<file path="src/rtl/ctrl_decode_stage.sv">
// rtl/ctrl_decode_stage.sv - registered control-decode stage with mem stall, flush, halt and retire counter
module ctrl_decode_stage #(
    parameter int IW        = 9,
    parameter int REG_W     = 3,
    parameter int MEM_STALL = 2,
    parameter int CNT_W     = 16
) (
    input  logic             clk,
    input  logic             rst_n,
    input  logic             instr_valid,
    input  logic [IW-1:0]    instr,
    output logic             instr_ready,
    input  logic             flush,
    input  logic             out_ready,
    output logic             ctrl_valid,
    output logic             branch,
    output logic             mem_to_reg,
    output logic             mem_write,
    output logic             reg_write,
    output logic             immediate,
    output logic             zero_store,
    output logic             halt,
    output logic [REG_W-1:0] wr_index,
    output logic             halted,
    output logic [CNT_W-1:0] insn_count
);

    localparam logic [1:0] ST_RUN     = 2'd0;
    localparam logic [1:0] ST_MEMWAIT = 2'd1;
    localparam logic [1:0] ST_HALTED  = 2'd2;

    localparam int SC_W = (MEM_STALL > 1) ? $clog2(MEM_STALL + 1) : 1;

    logic [1:0]       r_state;
    logic [SC_W-1:0]  r_stall_cnt;
    logic             r_valid;
    logic [6:0]       r_bundle;
    logic [REG_W-1:0] r_index;
    logic [CNT_W-1:0] r_count;

    logic [1:0]       w_op;
    logic             w_sub;
    logic [6:0]       w_dec;
    logic             w_accept;
    logic             w_unused_bits;

    assign w_op          = instr[IW-1:IW-2];
    assign w_sub         = instr[0];
    assign w_unused_bits = ^instr[IW-3:REG_W+1];

    // bundle bit order: branch, mem_to_reg, mem_write, reg_write, immediate, zero_store, halt
    always_comb begin
        w_dec = 7'b0;
        case (w_op)
            2'b00: w_dec = w_sub ? 7'b0001000 : 7'b0001010;
            2'b01: w_dec = w_sub ? 7'b0010000 : 7'b0101010;
            2'b10: w_dec = 7'b1000000;
            default: w_dec = w_sub ? 7'b0000001 : 7'b0001100;
        endcase
    end

    assign instr_ready = (r_state == ST_RUN) && !flush && (!r_valid || out_ready);
    assign w_accept    = instr_valid && instr_ready;

    always_ff @(posedge clk) begin
        if (!rst_n) begin
            r_state     <= ST_RUN;
            r_stall_cnt <= '0;
            r_valid     <= 1'b0;
            r_bundle    <= '0;
            r_index     <= '0;
            r_count     <= '0;
        end else if (flush && (r_state != ST_HALTED)) begin
            // taken branch: drop the held bundle and abandon any memory stall
            r_state     <= ST_RUN;
            r_stall_cnt <= '0;
            r_valid     <= 1'b0;
            r_bundle    <= '0;
            r_index     <= '0;
        end else begin
            if (w_accept) begin
                r_valid  <= 1'b1;
                r_bundle <= w_dec;
                r_index  <= instr[REG_W:1];
                r_count  <= r_count + 1'b1;
                if (w_dec[0]) begin
                    r_state <= ST_HALTED;
                end else if ((w_op == 2'b01) && (MEM_STALL > 0)) begin
                    r_state     <= ST_MEMWAIT;
                    r_stall_cnt <= SC_W'(MEM_STALL);
                end
            end else if (out_ready) begin
                r_valid  <= 1'b0;
                r_bundle <= '0;
                r_index  <= '0;
            end
            if (r_state == ST_MEMWAIT) begin
                r_stall_cnt <= r_stall_cnt - 1'b1;
                if (r_stall_cnt == SC_W'(1)) begin
                    r_state <= ST_RUN;
                end
            end
        end
    end

    assign ctrl_valid = r_valid;
    assign branch     = r_bundle[6];
    assign mem_to_reg = r_bundle[5];
    assign mem_write  = r_bundle[4];
    assign reg_write  = r_bundle[3];
    assign immediate  = r_bundle[2];
    assign zero_store = r_bundle[1];
    assign halt       = r_bundle[0];
    assign wr_index   = r_index;
    assign halted     = (r_state == ST_HALTED);
    assign insn_count = r_count;

endmodule
</file>
<file path="config.mk">
export PLATFORM = asap7
export DESIGN_NAME = ctrl_decode_stage
export DESIGN_NICKNAME = d
export VERILOG_FILES = /design/src/rtl/ctrl_decode_stage.sv
export SDC_FILE = /design/constraint.sdc
export NUM_CORES = 1
export LEC_CHECK = 0
export ABC_CLOCK_PERIOD_IN_PS = 270
export BUFFER_PORTS_ARGS = -buffer_cell BUFx2_ASAP7_75t_R
export CORE_ASPECT_RATIO = 1.25
export CORE_MARGIN = 3
export CORE_UTILIZATION = 40
export CORNER = TC
export CTS_CLUSTER_DIAMETER = 30
export DETAILED_ROUTE_END_ITERATION = 12
export PLACE_DENSITY_LB_ADDON = 0.12
export SYNTH_ARGS = -nofsm -noshare
export SYNTH_HDL_FRONTEND = slang
export SYNTH_SLANG_ARGS = --single-unit
export TNS_END_PERCENT = 100
</file>
<file path="constraint.sdc">
# times in ps, capacitances in fF
create_clock -name clk -period 270 [get_ports clk]
set_input_delay 13.5 -clock clk [delete_from_list [all_inputs] [get_ports clk]]
set_output_delay 13.5 -clock clk [all_outputs]
set_load 2 [all_outputs]
</file>
<file path="asap7_excerpts/config.mk">
# Some lines of asap7/config.mk
# A value set with ?= is a default, which the design's own settings replace.
export DONT_USE_CELLS          = *x1p*_ASAP7* *xp*_ASAP7*
export DONT_USE_CELLS          += SDF* ICG*
export IO_PLACER_H             ?= M4
export IO_PLACER_V             ?= M5
export MIN_ROUTING_LAYER       ?= M2
export MIN_CLK_ROUTING_LAYER   ?= M4
export MAX_ROUTING_LAYER       ?= M7
</file>
<file path="asap7_excerpts/tech.lef">
# Some lines of asap7/lef/asap7_tech_1x_201209.lef
LAYER M1
  TYPE ROUTING ;
  DIRECTION VERTICAL ;
  PITCH 0.036 ;
  WIDTH 0.018 ;
END M1
LAYER M2
  TYPE ROUTING ;
  DIRECTION HORIZONTAL ;
  WIDTH 0.018 ;
  PITCH 0.045 0.036 ;
END M2
LAYER M3
  TYPE ROUTING ;
  DIRECTION VERTICAL ;
  PITCH 0.036 ;
  WIDTH 0.018 ;
END M3
LAYER M4
  TYPE ROUTING ;
  DIRECTION HORIZONTAL ;
  PITCH 0.048 ;
  WIDTH 0.024 ;
END M4
LAYER M5
  TYPE ROUTING ;
  DIRECTION VERTICAL ;
  PITCH 0.048 ;
  WIDTH 0.024 ;
END M5
LAYER M6
  TYPE ROUTING ;
  DIRECTION HORIZONTAL ;
  PITCH 0.064 ;
  WIDTH 0.032 ;
END M6
LAYER M7
  TYPE ROUTING ;
  DIRECTION VERTICAL ;
  PITCH 0.064 ;
  WIDTH 0.032 ;
  TYPE ROUTING ;
  DIRECTION VERTICAL ;
END M7
# Some lines of asap7/lef/asap7sc7p5t_28_R_1x_220121a.lef
SITE asap7sc7p5t
  CLASS CORE ;
  SIZE 0.054 BY 0.270 ;
END asap7sc7p5t
</file>
<file path="asap7_excerpts/setRC.tcl">
# Some lines of asap7/setRC.tcl
# kohm/um and fF/um, for estimates until the routed wires are extracted.
set_layer_rc -layer M2 -resistance 4.62311E-02 -capacitance 1.84542E-01
set_layer_rc -layer M3 -resistance 3.63251E-02 -capacitance 1.53955E-01
set_layer_rc -layer M4 -resistance 2.03083E-02 -capacitance 1.89434E-01
set_layer_rc -layer M5 -resistance 1.93005E-02 -capacitance 1.71593E-01
set_layer_rc -layer M6 -resistance 1.18619E-02 -capacitance 1.76146E-01
set_layer_rc -layer M7 -resistance 1.25311E-02 -capacitance 1.47030E-01
set_wire_rc -signal -resistance 3.23151E-02 -capacitance 1.73323E-01
set_wire_rc -clock -resistance 5.13971E-02 -capacitance 1.44549E-01
</file>
<file path="asap7_excerpts/cells.lib">
/* Excerpt of the cell library that the flow read, with its values unchanged. It holds, for a
   selection of cell families, the type with the most total area after synthesis of run 1. It also
   covers part of the worst setup path after synthesis of run 1. Some of that path's arcs have their
   delay table, in full. Where several tables fit an arc's edges, the slowest sets its delay; tables
   that set no delay on this path are left out. Units and nominal conditions, the same in each file,
   are given once. Everything else is left out. */
/* asap7/lib/NLDM/asap7sc7p5t_INVBUF_RVT_TT_nldm_220122.lib.gz */
library (asap7sc7p5t_INVBUF_RVT_TT_nldm_211120) {
  delay_model : table_lookup;
  capacitive_load_unit (1,ff);
  leakage_power_unit : "1pW";
  time_unit : "1ps";
  voltage_unit : "1V";
  nom_temperature : 25;
  nom_voltage : 0.7;
  operating_conditions (PVT_0P7V_25C) {
    process : 1;
    temperature : 25;
    voltage : 0.7;
  }
  lu_table_template (delay_template_7x7_x1) {
    variable_1 : input_net_transition;
    variable_2 : total_output_net_capacitance;
  }
  cell (BUFx2_ASAP7_75t_R) {
    area : 0.0729;
    pin (Y) {
      direction : output;
      function : "A";
      timing () {
        related_pin : "A";
        timing_sense : positive_unate;
        timing_type : combinational;
        cell_rise (delay_template_7x7_x1) {
          index_1 ("5, 10, 20, 40, 80, 160, 320");
          index_2 ("1.44, 2.88, 5.76, 11.52, 23.04, 46.08, 92.16");
          values ( \
            "17.1391, 20.4947, 26.5415, 38.1179, 60.9729, 106.576, 197.685", \
            "18.9382, 22.2233, 28.3809, 39.8884, 62.7182, 108.327, 199.436", \
            "22.2077, 25.515, 31.5351, 43.0399, 65.9169, 111.526, 202.637", \
            "27.6291, 31.04, 37.1229, 48.6769, 71.4952, 117.088, 208.215", \
            "34.9755, 38.488, 44.615, 56.2311, 79.1033, 124.755, 215.846", \
            "44.65, 48.4698, 54.6971, 66.3408, 89.2373, 135.164, 226.117", \
            "56.8816, 61.3067, 67.9985, 79.7046, 102.412, 148.057, 239.265" \
          );
        }
      }
    }
    pin (A) {
      direction : input;
      capacitance : 0.534279;
    }
  }
  cell (INVx1_ASAP7_75t_R) {
    area : 0.04374;
    leakage_power () {
      value : 51.1588;
    }
    pin (Y) {
      direction : output;
      function : "!A";
    }
    pin (A) {
      direction : input;
      capacitance : 0.619928;
    }
  }
}
/* asap7/lib/NLDM/asap7sc7p5t_OA_RVT_TT_nldm_211120.lib.gz */
library (asap7sc7p5t_OA_RVT_TT_nldm_211120) {
  lu_table_template (delay_template_7x7_x1) {
    variable_1 : input_net_transition;
    variable_2 : total_output_net_capacitance;
  }
  cell (OA211x2_ASAP7_75t_R) {
    area : 0.11664;
    pin (Y) {
      direction : output;
      function : "(A1 * B * C) + (A2 * B * C)";
      timing () {
        related_pin : "B";
        timing_sense : positive_unate;
        timing_type : combinational;
        when : "(A1 * !A2 * C)";
        cell_rise (delay_template_7x7_x1) {
          index_1 ("5, 10, 20, 40, 80, 160, 320");
          index_2 ("1.44, 2.88, 5.76, 11.52, 23.04, 46.08, 92.16");
          values ( \
            "26.8818, 31.0281, 37.9467, 50.1632, 73.3095, 118.95, 209.947", \
            "28.1596, 32.3016, 39.224, 51.4423, 74.5994, 120.24, 211.237", \
            "30.5514, 34.6914, 41.607, 53.8302, 76.9886, 122.632, 213.629", \
            "35.2752, 39.3389, 46.2939, 58.5393, 81.6918, 127.335, 218.341", \
            "41.9264, 46.1961, 53.2508, 65.6439, 88.9359, 134.556, 225.561", \
            "51.2386, 55.7007, 62.8966, 75.3575, 98.6888, 144.629, 235.633", \
            "61.6495, 66.6284, 74.2375, 86.9493, 110.284, 155.894, 247.075" \
          );
        }
      }
    }
    pin (A1) {
      direction : input;
      capacitance : 0.488092;
    }
    pin (A2) {
      direction : input;
      capacitance : 0.516908;
    }
    pin (B) {
      direction : input;
      capacitance : 0.393812;
    }
    pin (C) {
      direction : input;
      capacitance : 0.404454;
    }
  }
  cell (OA21x2_ASAP7_75t_R) {
    area : 0.10206;
    leakage_power () {
      value : 177.822;
    }
    pin (Y) {
      direction : output;
      function : "(A1 * B) + (A2 * B)";
    }
    pin (A1) {
      direction : input;
      capacitance : 0.554684;
    }
    pin (A2) {
      direction : input;
      capacitance : 0.584891;
    }
    pin (B) {
      direction : input;
      capacitance : 0.572654;
    }
  }
}
/* asap7/lib/NLDM/asap7sc7p5t_SEQ_RVT_TT_nldm_220123.lib */
library (asap7sc7p5t_SEQ_RVT_TT_nldm_220123) {
  cell (DFFHQNx1_ASAP7_75t_R) {
    area : 0.2916;
    leakage_power () {
      value : 229.737;
    }
    pin (QN) {
      direction : output;
      function : "IQN";
    }
    pin (CLK) {
      direction : input;
      capacitance : 0.474736;
    }
    pin (D) {
      direction : input;
      capacitance : 0.558822;
    }
    ff (IQN,IQNN) {
      clocked_on : "CLK";
      next_state : "!D";
    }
  }
}
/* asap7/lib/NLDM/asap7sc7p5t_SIMPLE_RVT_TT_nldm_211120.lib.gz */
library (asap7sc7p5t_SIMPLE_RVT_TT_nldm_211120) {
  cell (AND3x1_ASAP7_75t_R) {
    area : 0.08748;
    leakage_power () {
      value : 100.76;
    }
    pin (Y) {
      direction : output;
      function : "(A * B * C)";
    }
    pin (A) {
      direction : input;
      capacitance : 0.589755;
    }
    pin (B) {
      direction : input;
      capacitance : 0.553015;
    }
    pin (C) {
      direction : input;
      capacitance : 0.55229;
    }
  }
}
</file>
; ---- Word level (Yosys, flattened, before mapping)
; Cells that the tools add are included.
[totals]
regBits = 31
in_bits = 14
out_inout_bits = 29
wordCells = 51
[op_classes]
n_addsub = 2
n_eq_ne = 7
muxes = 19
bitwise = 2
reduce_logical = 15
[op_table]
columns = cell, count
row1 = 7-bit case mux with 3 select lines, 1
row2 = 2-bit two-way mux, 10
row3 = "16-bit by 1-bit adder with 16-bit output, second input constant", 1
row4 = 7-bit two-way mux, 2
row5 = "2-bit by 1-bit equality test with 1-bit output, second input constant", 3
row6 = 3-bit two-way mux, 2
row7 = 6-bit two-way mux, 1
row8 = 2-bit nonzero test, 3
row9 = "2-bit equality test, second input constant", 2
row10 = 1-bit logical AND, 4
row11 = 2-bit logical NOT, 2
row12 = 4-bit two-way mux, 1
row13 = 3-bit AND reduction, 1
row14 = 1-bit logical NOT, 2
row15 = 1-bit two-way mux, 2
row16 = "2-bit by 1-bit inequality test with 1-bit output, second input constant", 1
row17 = "2-bit inequality test, second input constant", 1
row18 = 1-bit NOT, 2
row19 = 2-bit AND reduction, 1
row20 = 2-bit OR reduction, 1
row21 = "2-bit by 1-bit subtractor with 2-bit output, second input constant", 1
row22 = 1-bit logical OR, 1

; ---- Depth between registers and ports, before layout
; Gate-level depths: netlist of run 1.
[depth]
word_depth = 7
mapped_depth = 5
mapped_depth_nobuf = 4

; ---- Least setup slack after synthesis of run 1
; No wires, ideal clock.
[synth_timing]
path_kind = reg2reg
from = register r_state[0]
to = register r_count[14] (netlist: insn_count[14])
setup_ps = 20.1
arrival_ps = 222.2
required_time_ps = 249.9
path_slack_ps = 27.7
path_stages_with_launch = 6
path_buffers = 1
period_less_slack_ps = 242.3
cell_sequence = DFFHQNx1 OA211x2 AND4x1 BUFx2 AND4x1 OA211x2
[synth_between]
elab_chain_cells = 5
word_cells_on_any_way = 8
cone_classes = 1 x eq/ne / 1 x bitwise / 6 x reduce/logical
[synth_lines]
columns = item, line_no
row1 = "start, declared", 34  ; logic [1:0] r_state;
row2 = "start signal, assigned", 67  ; r_state <= ST_RUN;
row3 = "start signal, assigned", 75  ; r_state <= ST_RUN;
row4 = "start signal, assigned", 87  ; r_state <= ST_HALTED;
row5 = 2-bit logical NOT, 62  ; assign instr_ready = (r_state == ST_RUN) && !flush && (!r_valid || out_ready);
row6 = 1-bit logical AND (2 in a row), 62
row7 = 1-bit logical AND, 63  ; assign w_accept = instr_valid && instr_ready;
row8 = 2-bit AND reduction (no source line) *, n/a
row9 = "end signal, assigned", 85  ; r_count <= r_count + 1'b1;
row10 = "end, declared", 39  ; logic [CNT_W-1:0] r_count;
; Mark *: on every way between the ends. The rest lies on a longest branch, timed or not.
; A chain may end at the register's enable or synchronous reset.

; ---- Final worst setup path of run 1
[layout_timing]
from = register r_count[1] (netlist: insn_count[1])
to = register r_count[11] (netlist: insn_count[11])
[layout_between]
elab_chain_cells = 1
[layout_lines]
columns = item, line_no
row1 = 16-bit by 1-bit adder with 16-bit output, 85
; No other way between the ends.

; ---- The excerpt's cells in the synthesized netlist of run 1
[synth_cell_usage]
columns = cell, count, total_area_um2
row1 = DFFHQNx1, 31, 9.040
row2 = AND3x1, 24, 2.100
row3 = INVx1, 39, 1.706
row4 = OA21x2, 14, 1.429
row5 = OA211x2, 5, 0.583
row6 = BUFx2, 7, 0.510
row7 = types not in the excerpt (19), 74, 7.552
row8 = all cells, 194, 22.920

; ---- Cell delays on the worst setup path before layout of run 1
; No wires, ideal clock.
[synth_path_start]
path_kind = reg2reg
launch_clk_at_ps = 0.0
[synth_path_arcs]
columns = cell, arc, edge_in_out, in_slew_ps, fanout, output_load_fF, cell_delay_ps, t_out_ps
row1 = DFFHQNx1, CLK->QN, rise->rise, 0.0, 6, 3.63, 61.5, 61.5
row2 = OA211x2, B->Y, rise->rise, 43.3, 3, 1.65, 36.4, 97.9
row3 = AND4x1, D->Y, rise->rise, 15.7, 1, 0.53, 30.3, 128.2
row4 = BUFx2, A->Y, rise->rise, 13.3, 10, 5.74, 29.4, 157.6
row5 = AND4x1, B->Y, rise->rise, 28.8, 2, 1.38, 37.0, 194.6
row6 = OA211x2, A2->Y, rise->rise, 20.6, 1, 0.56, 27.6, 222.2
[synth_path_end]
arrival_ps = 222.2
required_time_ps = 249.9
path_slack_ps = 27.7

==> flow_metrics.tcl, run 1 <==
set metrics [dict create \
    nNetsFinal 255 \
    max_freq_ghz 4.15 \
    drv_cap 0 \
    synth_area_sq_um 22.9 \
    peakVddDrop_uv 1930 \
    holdWs_ps 1.91 \
    slew_headroom 0.690 \
    skew_ps 5.31 \
    vias 1814 \
    syn_avg_cell_area_sq_um 0.118 \
    clkSlewWorstSetupHoldPaths_ps 32 \
    layout-drive-gt1-share 0.388 \
    min_period_ps 241 \
    cp_slowest_cell "DFFHQNx1" \
    crit_family "simple AND/OR/NAND/NOR gates" \
    tightestPinTransition_ps 99.1 \
    diodes 0 \
    io_pins 43 \
    cts.sinks 31 \
    ys_ff_latch 31 \
    cp.arrival_ps 290 \
    die_w_um 12.8 \
    ys_seq_area_frac 0.394 \
    grt-ovfl-total 0 \
    cts_tree "done" \
    place_area_sq_um 27.3 \
    gp_routability_congestion 0.509 \
    ys.flop_type "DFFHQNx1" \
    setup.worst_path.class "reg -> reg" \
    synth_fp_nets 208 \
    grt_pass1_wl_um 829 \
    ant_nets 0 \
    grt.busiest_layer "M3" \
    grt_use_m3 0.0768 \
    clock-root-buffer "BUFx2" \
    critical_path_buf_inv_count 0 \
    start_kind "register" \
    yosysMostFrequentCell "INVx1" \
    synth_common_cells "INVx1 (39), DFFHQNx1 (31), AND3x1 (24)" \
    rsz0062_at_grt "no" \
    wl_um 529 \
    htreeDepth 2 \
    stdcell_area_sq_um 28.3 \
    post_cts_resized 0 \
    m4_usage 0.0252 \
    tns_ps 0 \
    grt_use_m2 0.0557 \
    powerDensity_nw_per_um2 8770 \
    dr.pass1.iters 2 \
    port_buffers 39 \
    die_area_sq_um 185 \
    yosysTopAreaCellShare 0.394 \
    drc 0 \
    worst-path-max-fanout 5 \
    grt_max_degree 22 \
    dp_hpwl_um 422 \
    initial_core_util 0.423 \
    grt.total_usage 0.0352 \
    report.final.slew_viol_count 0 \
    std_cell_rows 30 \
    hold_buffers 2 \
    yosysTopAreaCell "DFFHQNx1" \
    ys_warn_count 1 \
    drtIter0Drc 70 \
    synth_cell_types 25 \
    clock_path_buffers 2 \
    leakagePower_uw 0.0267 \
    via_per_inst 6.01 \
    area_growth_pct 23.5 \
    status "finished clean" \
    cp_cell_sequence "OR5x1, OR2x2, OR4x1, OA211x2" \
    grt_pass1_vias 1742 \
    post_drt_wl_per_cell_um 1.75 \
    post-cts-setup-buffers 0 \
    finalHoldViolations 0 \
    hold_class "in -> reg" \
    clock_latency_ps 51 \
    period_share 0.892 \
    core-area_sq_um 54.2 \
    die_y_um 14.5 \
    crit_required_ps 319 \
    endpoint_kind "register" \
    numCtsBuffers 5 \
    dp_cells 290 \
    synth_async_sr_flop_share 0 \
    synthCells 194 \
    setup_viol_count_final 0 \
    slowest_delay_ps 71 \
    final_cell_count_no_fill 302 \
    ys_top_cells_by_area "DFFHQNx1 (39%), AND3x1 (9.2%), INVx1 (7.4%), OA21x2 (6.2%), OR4x1 (4.5%)" \
]
## metrics by stage
stage          power [uW]  worst slack (ps)  utilization
6_report              248              29.3        0.522
5_1_grt               256              17.3        0.522
4_1_cts               249              26.2        0.519
3_5_place_dp          166              27.8        0.503
3_3_place_gp          166              28.8        0.503
2_1_floorplan         160              27.7            -
## worst register-to-register path, stage by stage, from the launching register on
cell and delay (ps):
DFFHQNx1 71, OR5x1 63, OR2x2 33, OR4x1 38, OA211x2 36
## flip-flops by register name, indices dropped and copies added (netlist names)
register,flops
r_bundle,7
r_stall_cnt,2
r_state,2
insn_count,16
ctrl_valid,1
wr_index,3
## cell families after synthesis
kind of cell,count (synthesis),share of synthesized area
simple gates,80,0.325
xor+xnor,1,0.00700
flops,31,0.394
compound gates,35,0.170
buf+inv,47,0.103
## power breakdown
part	switching (uW)	total [uW]	leakage [uW]	internal, uW
combinational	13.7	23.4	0.0191	9.76
sequential	0.957	138	0.00680	137
clock	45.6	87.1	0.000784	41.5
## worst paths after layout
path,start,endpoint,slack [ps],cells after the start
worst max-delay path,insn_count[1],insn_count[11],29,4
worst min-delay path,rst_n,insn_count[9],2,2
worst max register to register,insn_count[1],insn_count[11],29,4
worst min register to register,insn_count[13],insn_count[13],65,1
## placed cells by master, fill, tap and decap left out, drive strengths merged, types with 2 or more instances in the layout
| master | count |
|---|---|
| BUF | 56 |
| INV | 39 |
| DFFHQN | 31 |
| AND3 | 24 |
| OA21 | 14 |
| AND2 | 11 |
| OR4 | 11 |
| AO21 | 9 |
| OR3 | 7 |
| NOR2 | 6 |
| AND4 | 6 |
| OA211 | 5 |
| NAND2 | 5 |
| OR2 | 4 |
| AND5 | 4 |
| OAI21 | 3 |
| OR5 | 2 |
## routing by layer
metal  part of all wire  routed length [um]
M2                 0.33                 174
M3                 0.51                 271
M4                 0.10                  53
M5                0.057                  30
M6                    0                   0
M7                    0                   0
## cell type report
type | count | area [sq um]
clock buffers | 8 | 0.714
well taps | 60 | 1.75
inverters | 39 | 1.71
fillers | 339 | 25.9
multi-input cells | 116 | 11.5
repair buffers | 48 | 3.57
flip-flops and latches | 31 | 9.04
Power figures use the tool's default switching activity.
==> inputs of run 2 (changes only) <==
--- a/config.mk
+++ b/config.mk
@@ -14,6 +14,8 @@
 export CTS_CLUSTER_DIAMETER = 30
 export DETAILED_ROUTE_END_ITERATION = 12
 export PLACE_DENSITY_LB_ADDON = 0.12
+export RECOVER_POWER = 50
+export SKIP_LAST_GASP = 1
 export SYNTH_ARGS = -nofsm -noshare
 export SYNTH_HDL_FRONTEND = slang
 export SYNTH_SLANG_ARGS = --single-unit
==> run 2 against run 1 <==
  * Non-clock buffer count did not move
  * Critical path depth rose by 1
  * Via count fell by 0.22%
  * Clock-buffer cell count did not move
  * Sequential power barely moved
  * Critical path type unchanged
  * Critical endpoint is now insn_count[14]
==> flow_metrics.tcl, run 2 (synthesis results as in run 1) <==
set metrics [dict create \
    start_kind "register" \
    diodes 0 \
    clock-root-buffer "BUFx2" \
    critical_path_buf_inv_count 1 \
    cp_slowest_cell "DFFHQNx1" \
    wl_um 531 \
    hold_class "in -> reg" \
    hold_buffers 2 \
    vias 1810 \
    tightestPinTransition_ps 98.5 \
    worst-path-max-fanout 13 \
    leakagePower_uw 0.0264 \
    grt_pass1_vias 1742 \
    post-cts-setup-buffers 0 \
    setup.worst_path.class "reg -> reg" \
    switching_share 0.243 \
    cts.sinks 31 \
    std_cell_rows 30 \
    clkSlewWorstSetupHoldPaths_ps 32 \
    io_pins 43 \
    max_freq_ghz 4.14 \
    drv_cap 0 \
    switching_power_uw 60.2 \
    reg2regPathDepth 5 \
    endpoint_kind "register" \
    gp_routability_congestion 0.509 \
    power_frac_seq 0.555 \
    r2r_start "r_state[1]" \
    crit_required_ps 319 \
    die_area_sq_um 185 \
    via_per_inst 5.99 \
    ant_nets 0 \
    slew_headroom 0.692 \
    cp.arrival_ps 291 \
    status "finished clean" \
    drtIter0Drc 68 \
    die_y_um 14.5 \
    nNetsFinal 255 \
    clock_path_buffers 2 \
    skew_ps 5.25 \
    dp_hpwl_um 422 \
    cp_cell_sequence "BUFx2, NAND2x1, OR3x2, OR4x1, OA211x2" \
    rsz0062_at_grt "no" \
    crit_family "simple AND/OR/NAND/NOR gates" \
    hold_end "insn_count[9]" \
    grt_max_degree 22 \
    port_buffers 39 \
    final_common_cell "BUFx2" \
    area_growth_pct 23.2 \
    largest_reg_flops 16 \
    slowest_delay_ps 57 \
    core-area_sq_um 54.2 \
    r2r_setup_slack_ps 28 \
    post_cts_resized 0 \
    hp-start "rst_n" \
    drc 0 \
    clock_latency_ps 51 \
    place_area_sq_um 27.3 \
    layout-drive-gt1-share 0.388 \
    initial_core_util 0.423 \
    stdcell_area_sq_um 28.2 \
    htreeDepth 2 \
    grt_pass1_wl_um 829 \
    grt.total_usage 0.0352 \
    intPower_uw 188 \
    tns_ps 0 \
    cts_tree "done" \
    final_cell_mix "BUFx2 (54), INVx1 (39), DFFHQNx1 (31)" \
    finalHoldViolations 0 \
    numCtsBuffers 5 \
    min_period_ps 242 \
    grt-ovfl-total 0 \
    setup_viol_count_final 0 \
    pwr-share-comb 0.094 \
    period_share 0.895 \
    report.final.slew_viol_count 0 \
    post_drt_wl_per_cell_um 1.76 \
    dr.pass1.iters 2 \
    timing.rr.end "insn_count[14]" \
    hold_depth 2 \
    peakVddDrop_uv 1940 \
    powerDensity_nw_per_um2 8790 \
    p_clk_frac 0.351 \
    die_w_um 12.8 \
]
run 2: cell count changes in the layout (fill, tap and decap cells not counted):
cell   change
BUFx3      -4
BUFx2      +4
run 2: layout make-up:
cell class,count,area (sq um)
fillers,336,26.0
repair buffers,48,3.51
multi-input cells,116,11.5
flip-flops and latches,31,9.04
clock buffers,8,0.714
inverters,39,1.71
well taps,60,1.75
run 2: worst reg2reg max path, stage delays in order (launching register included):
cell,delay (ps)
DFFHQNx1,57
BUFx2,28
NAND2x1,16
OR3x2,55
OR4x1,47
OA211x2,37
run 2: routing by layer:
metal | up-vias | track usage | wire length [um]
M1 | 757 | - | -
M2 | 949 | 0.0557 | 175
M3 | 74 | 0.0768 | 272
M4 | 30 | 0.0252 | 52
M5 | 0 | 0.0136 | 30
M6 | 0 | 0 | 0
M7 | - | 0 | 0
run 2: power groups by stage:
stage,logic (uW),clock network [uW],registers [uW]
after floorplan,15.9,0,144
after global placement,22.7,0,144
after detailed placement,22.7,0,144
after CTS,23.2,88.5,138
after global routing,24.9,92.7,138
final,23.3,87.0,138
run 2: stage by stage:
stage               power, uW  hold WS, ps  cells  setup WS, ps   util
floorplan                 160         32.6    194          27.7      -
global placement          166         59.5    290          28.8  0.503
detailed placement        166         58.9    290          27.8  0.503
CTS                       249        0.518    300          26.2  0.519
global route              255        0.365    302          18.1  0.521
finish                    248         2.19    302          28.3  0.521
run 2: how the worst max path moves through the flow:
stage,cells past startpoint,startpoint,endpoint
floorplan,5,r_state[0],insn_count[14]
global placement,4,ctrl_valid,insn_count[14]
global route,4,ctrl_valid,insn_count[14]
CTS,4,insn_count[1],insn_count[11]
detailed placement,4,ctrl_valid,insn_count[14]
finish,5,r_state[1],insn_count[14]
==> inputs of run 3 (changes only) <==
--- a/config.mk
+++ b/config.mk
@@ -13,6 +13,7 @@
 export CORNER = TC
 export CTS_CLUSTER_DIAMETER = 30
 export DETAILED_ROUTE_END_ITERATION = 12
+export GPL_TIMING_DRIVEN = 0
 export PLACE_DENSITY_LB_ADDON = 0.12
 export RECOVER_POWER = 50
 export SKIP_LAST_GASP = 1
==> run 3 against run 2 <==
  * Flip-flop and latch count unchanged
  * Clock-buffer cell count decreased by 1
  * Die area is the same
  * Global-route usage grew 0.19 points
  * Combinational power is 9% higher
  * First-iteration DRC count shrank 53%
  * Critical path depth is the same
  * Register-to-register slack worse by 15 ps
  * Hold slack better by 1.7 ps
  * Largest power group unchanged
==> flow_metrics.tcl, run 3 (synthesis results as in run 1) <==
set metrics [dict create \
    switching_share 0.253 \
    crit_family "flip-flops" \
    core-area_sq_um 54.2 \
    n_fill_cell 316 \
    clock-root-buffer "BUFx2" \
    std_cell_rows 30 \
    hold_end "r_bundle[2]" \
    rsz0062_at_grt "no" \
    io_pins 43 \
    intPower_uw 190 \
    cp_slowest_cell "DFFHQNx1" \
    hold_class "in -> reg" \
    reg2regPathDepth 5 \
    endpoint_kind "register" \
    wl_um 548 \
    post-cts-setup-buffers 0 \
    area_growth_pct 25.3 \
    drv_cap 0 \
    pwr-share-comb 0.099 \
    slew_headroom 0.775 \
    grt_pass1_vias 1775 \
    clock_path_buffers 2 \
    timing.rr.end "r_bundle[4]" \
    leakagePower_uw 0.0268 \
    tightestPinTransition_ps 72.1 \
    grt-ovfl-total 0 \
    ant_nets 0 \
    status "finished clean" \
    drc 0 \
    gp_routability_congestion 0.508 \
    report.final.slew_viol_count 0 \
    port_buffers 39 \
    worst-path-max-fanout 10 \
    slowest_delay_ps 75 \
    largest_reg_flops 16 \
    r2r_setup_slack_ps 13 \
    final_cell_mix "BUFx2 (59), INVx1 (39), DFFHQNx1 (31)" \
    htreeDepth 2 \
    final_common_cell "BUFx2" \
    clock_latency_ps 52 \
    peakVddDrop_uv 2300 \
    critical_path_buf_inv_count 1 \
    crit_required_ps 311 \
    grt_max_degree 11 \
    cp_cell_sequence "OA211x2, AND3x1, BUFx2, AND4x1, OA21x2" \
    die_w_um 12.8 \
    hp-start "instr[7]" \
    dp_hpwl_um 441 \
    startpoint "r_state[1]" \
    tns_ps 0 \
    nNetsFinal 261 \
    cp.arrival_ps 298 \
    power_uw 255 \
    vias 1788 \
    initial_core_util 0.423 \
    post_drt_wl_per_cell_um 1.78 \
    die_area_sq_um 185 \
    grt.total_usage 0.0371 \
    powerDensity_nw_per_um2 8870 \
    min_period_ps 257 \
    diodes 0 \
    die_y_um 14.5 \
    r2r_start "r_state[1]" \
    setup_viol_count_final 0 \
    max_freq_ghz 3.89 \
    cts.sinks 31 \
    skew_ps 4.93 \
    dr.pass1.iters 2 \
    setup.worst_path.class "reg -> reg" \
    drtIter0Drc 32 \
    start_kind "register" \
    numCtsBuffers 5 \
    p_clk_frac 0.360 \
    clkSlewWorstSetupHoldPaths_ps 32 \
    grt_pass1_wl_um 877 \
    hold_depth 3 \
    switching_power_uw 64.4 \
    cts_tree "done" \
    power_frac_seq 0.541 \
    period_share 0.952 \
    layout-drive-gt1-share 0.403 \
    via_per_inst 5.81 \
    finalHoldViolations 0 \
]
## run 3: changes by cell type in the layout (fill, tap and decap cells not counted)
cell,previous run,this run
BUFx2,54,59
BUFx3,1,0
BUFx4f,0,1
INVx3,0,1
## run 3: layer usage
layer,track usage,wire [um],vias to the layer above
M1,-,-,769
M2,0.0606,180,918
M3,0.0785,279,66
M4,0.0218,49,35
M5,0.0200,39,0
M6,0,0,0
M7,0,0,-
## run 3: cell type report
| type | instances | area, sq um | area share |
|---|---|---|---|
| Buffer | 8 | 0.583 | 0.0203 |
| Clock buffer | 7 | 0.685 | 0.0239 |
| Clock inverter | 1 | 0.0729 | 0.00254 |
| Inverter | 39 | 1.71 | 0.0594 |
| Multi-Input combinational cell | 116 | 11.5 | 0.401 |
| Sequential cell | 31 | 9.04 | 0.315 |
| Tap cell | 60 | 1.75 | 0.0609 |
| Timing Repair Buffer | 46 | 3.35 | 0.117 |
## run 3: how the worst max path moves through the flow
stage | end | slack [ps] | cells past startpoint
after floorplan | insn_count[14] | 28 | 5
final | r_bundle[4] | 13 | 5
after CTS | r_bundle[4] | 11 | 5
after detailed placement | r_bundle[4] | 12 | 5
after global routing | r_bundle[4] | 3 | 5
after global placement | r_bundle[4] | 12 | 5
## run 3: timing repair
item                       CTS  global route
hold buffers                 6             1
gates resized for setup      0             0
setup endpoints to repair    0             0
hold endpoints to repair     7             1
## run 3: through the flow
stage	utilization	cells	hold WS [ps]	cell area (sq um)	setup slack (ps)
final	0.529	308	3.84	28.7	13.0
after global routing	0.529	308	1.65	28.7	2.98
after CTS	0.529	307	1.15	28.7	11.1
after detailed placement	0.507	293	58.0	27.5	11.8
after global placement	0.507	293	57.7	27.5	11.5
after floorplan	-	194	32.6	22.9	27.7
## run 3: power by group through the flow
stage	logic, uW	clock network [uW]	registers, uW
floorplan	15.9	0	144
global placement	24.0	0	144
detailed placement	24.0	0	144
CTS	25.5	93.0	138
global route	26.8	97.8	138
finish	25.3	91.6	138
## run 3: worst register-to-register path: stages, from the launching register on
cell and delay (ps):
DFFHQNx1 75, OA211x2 37, AND3x1 39, BUFx2 40, AND4x1 35, OA21x2 22
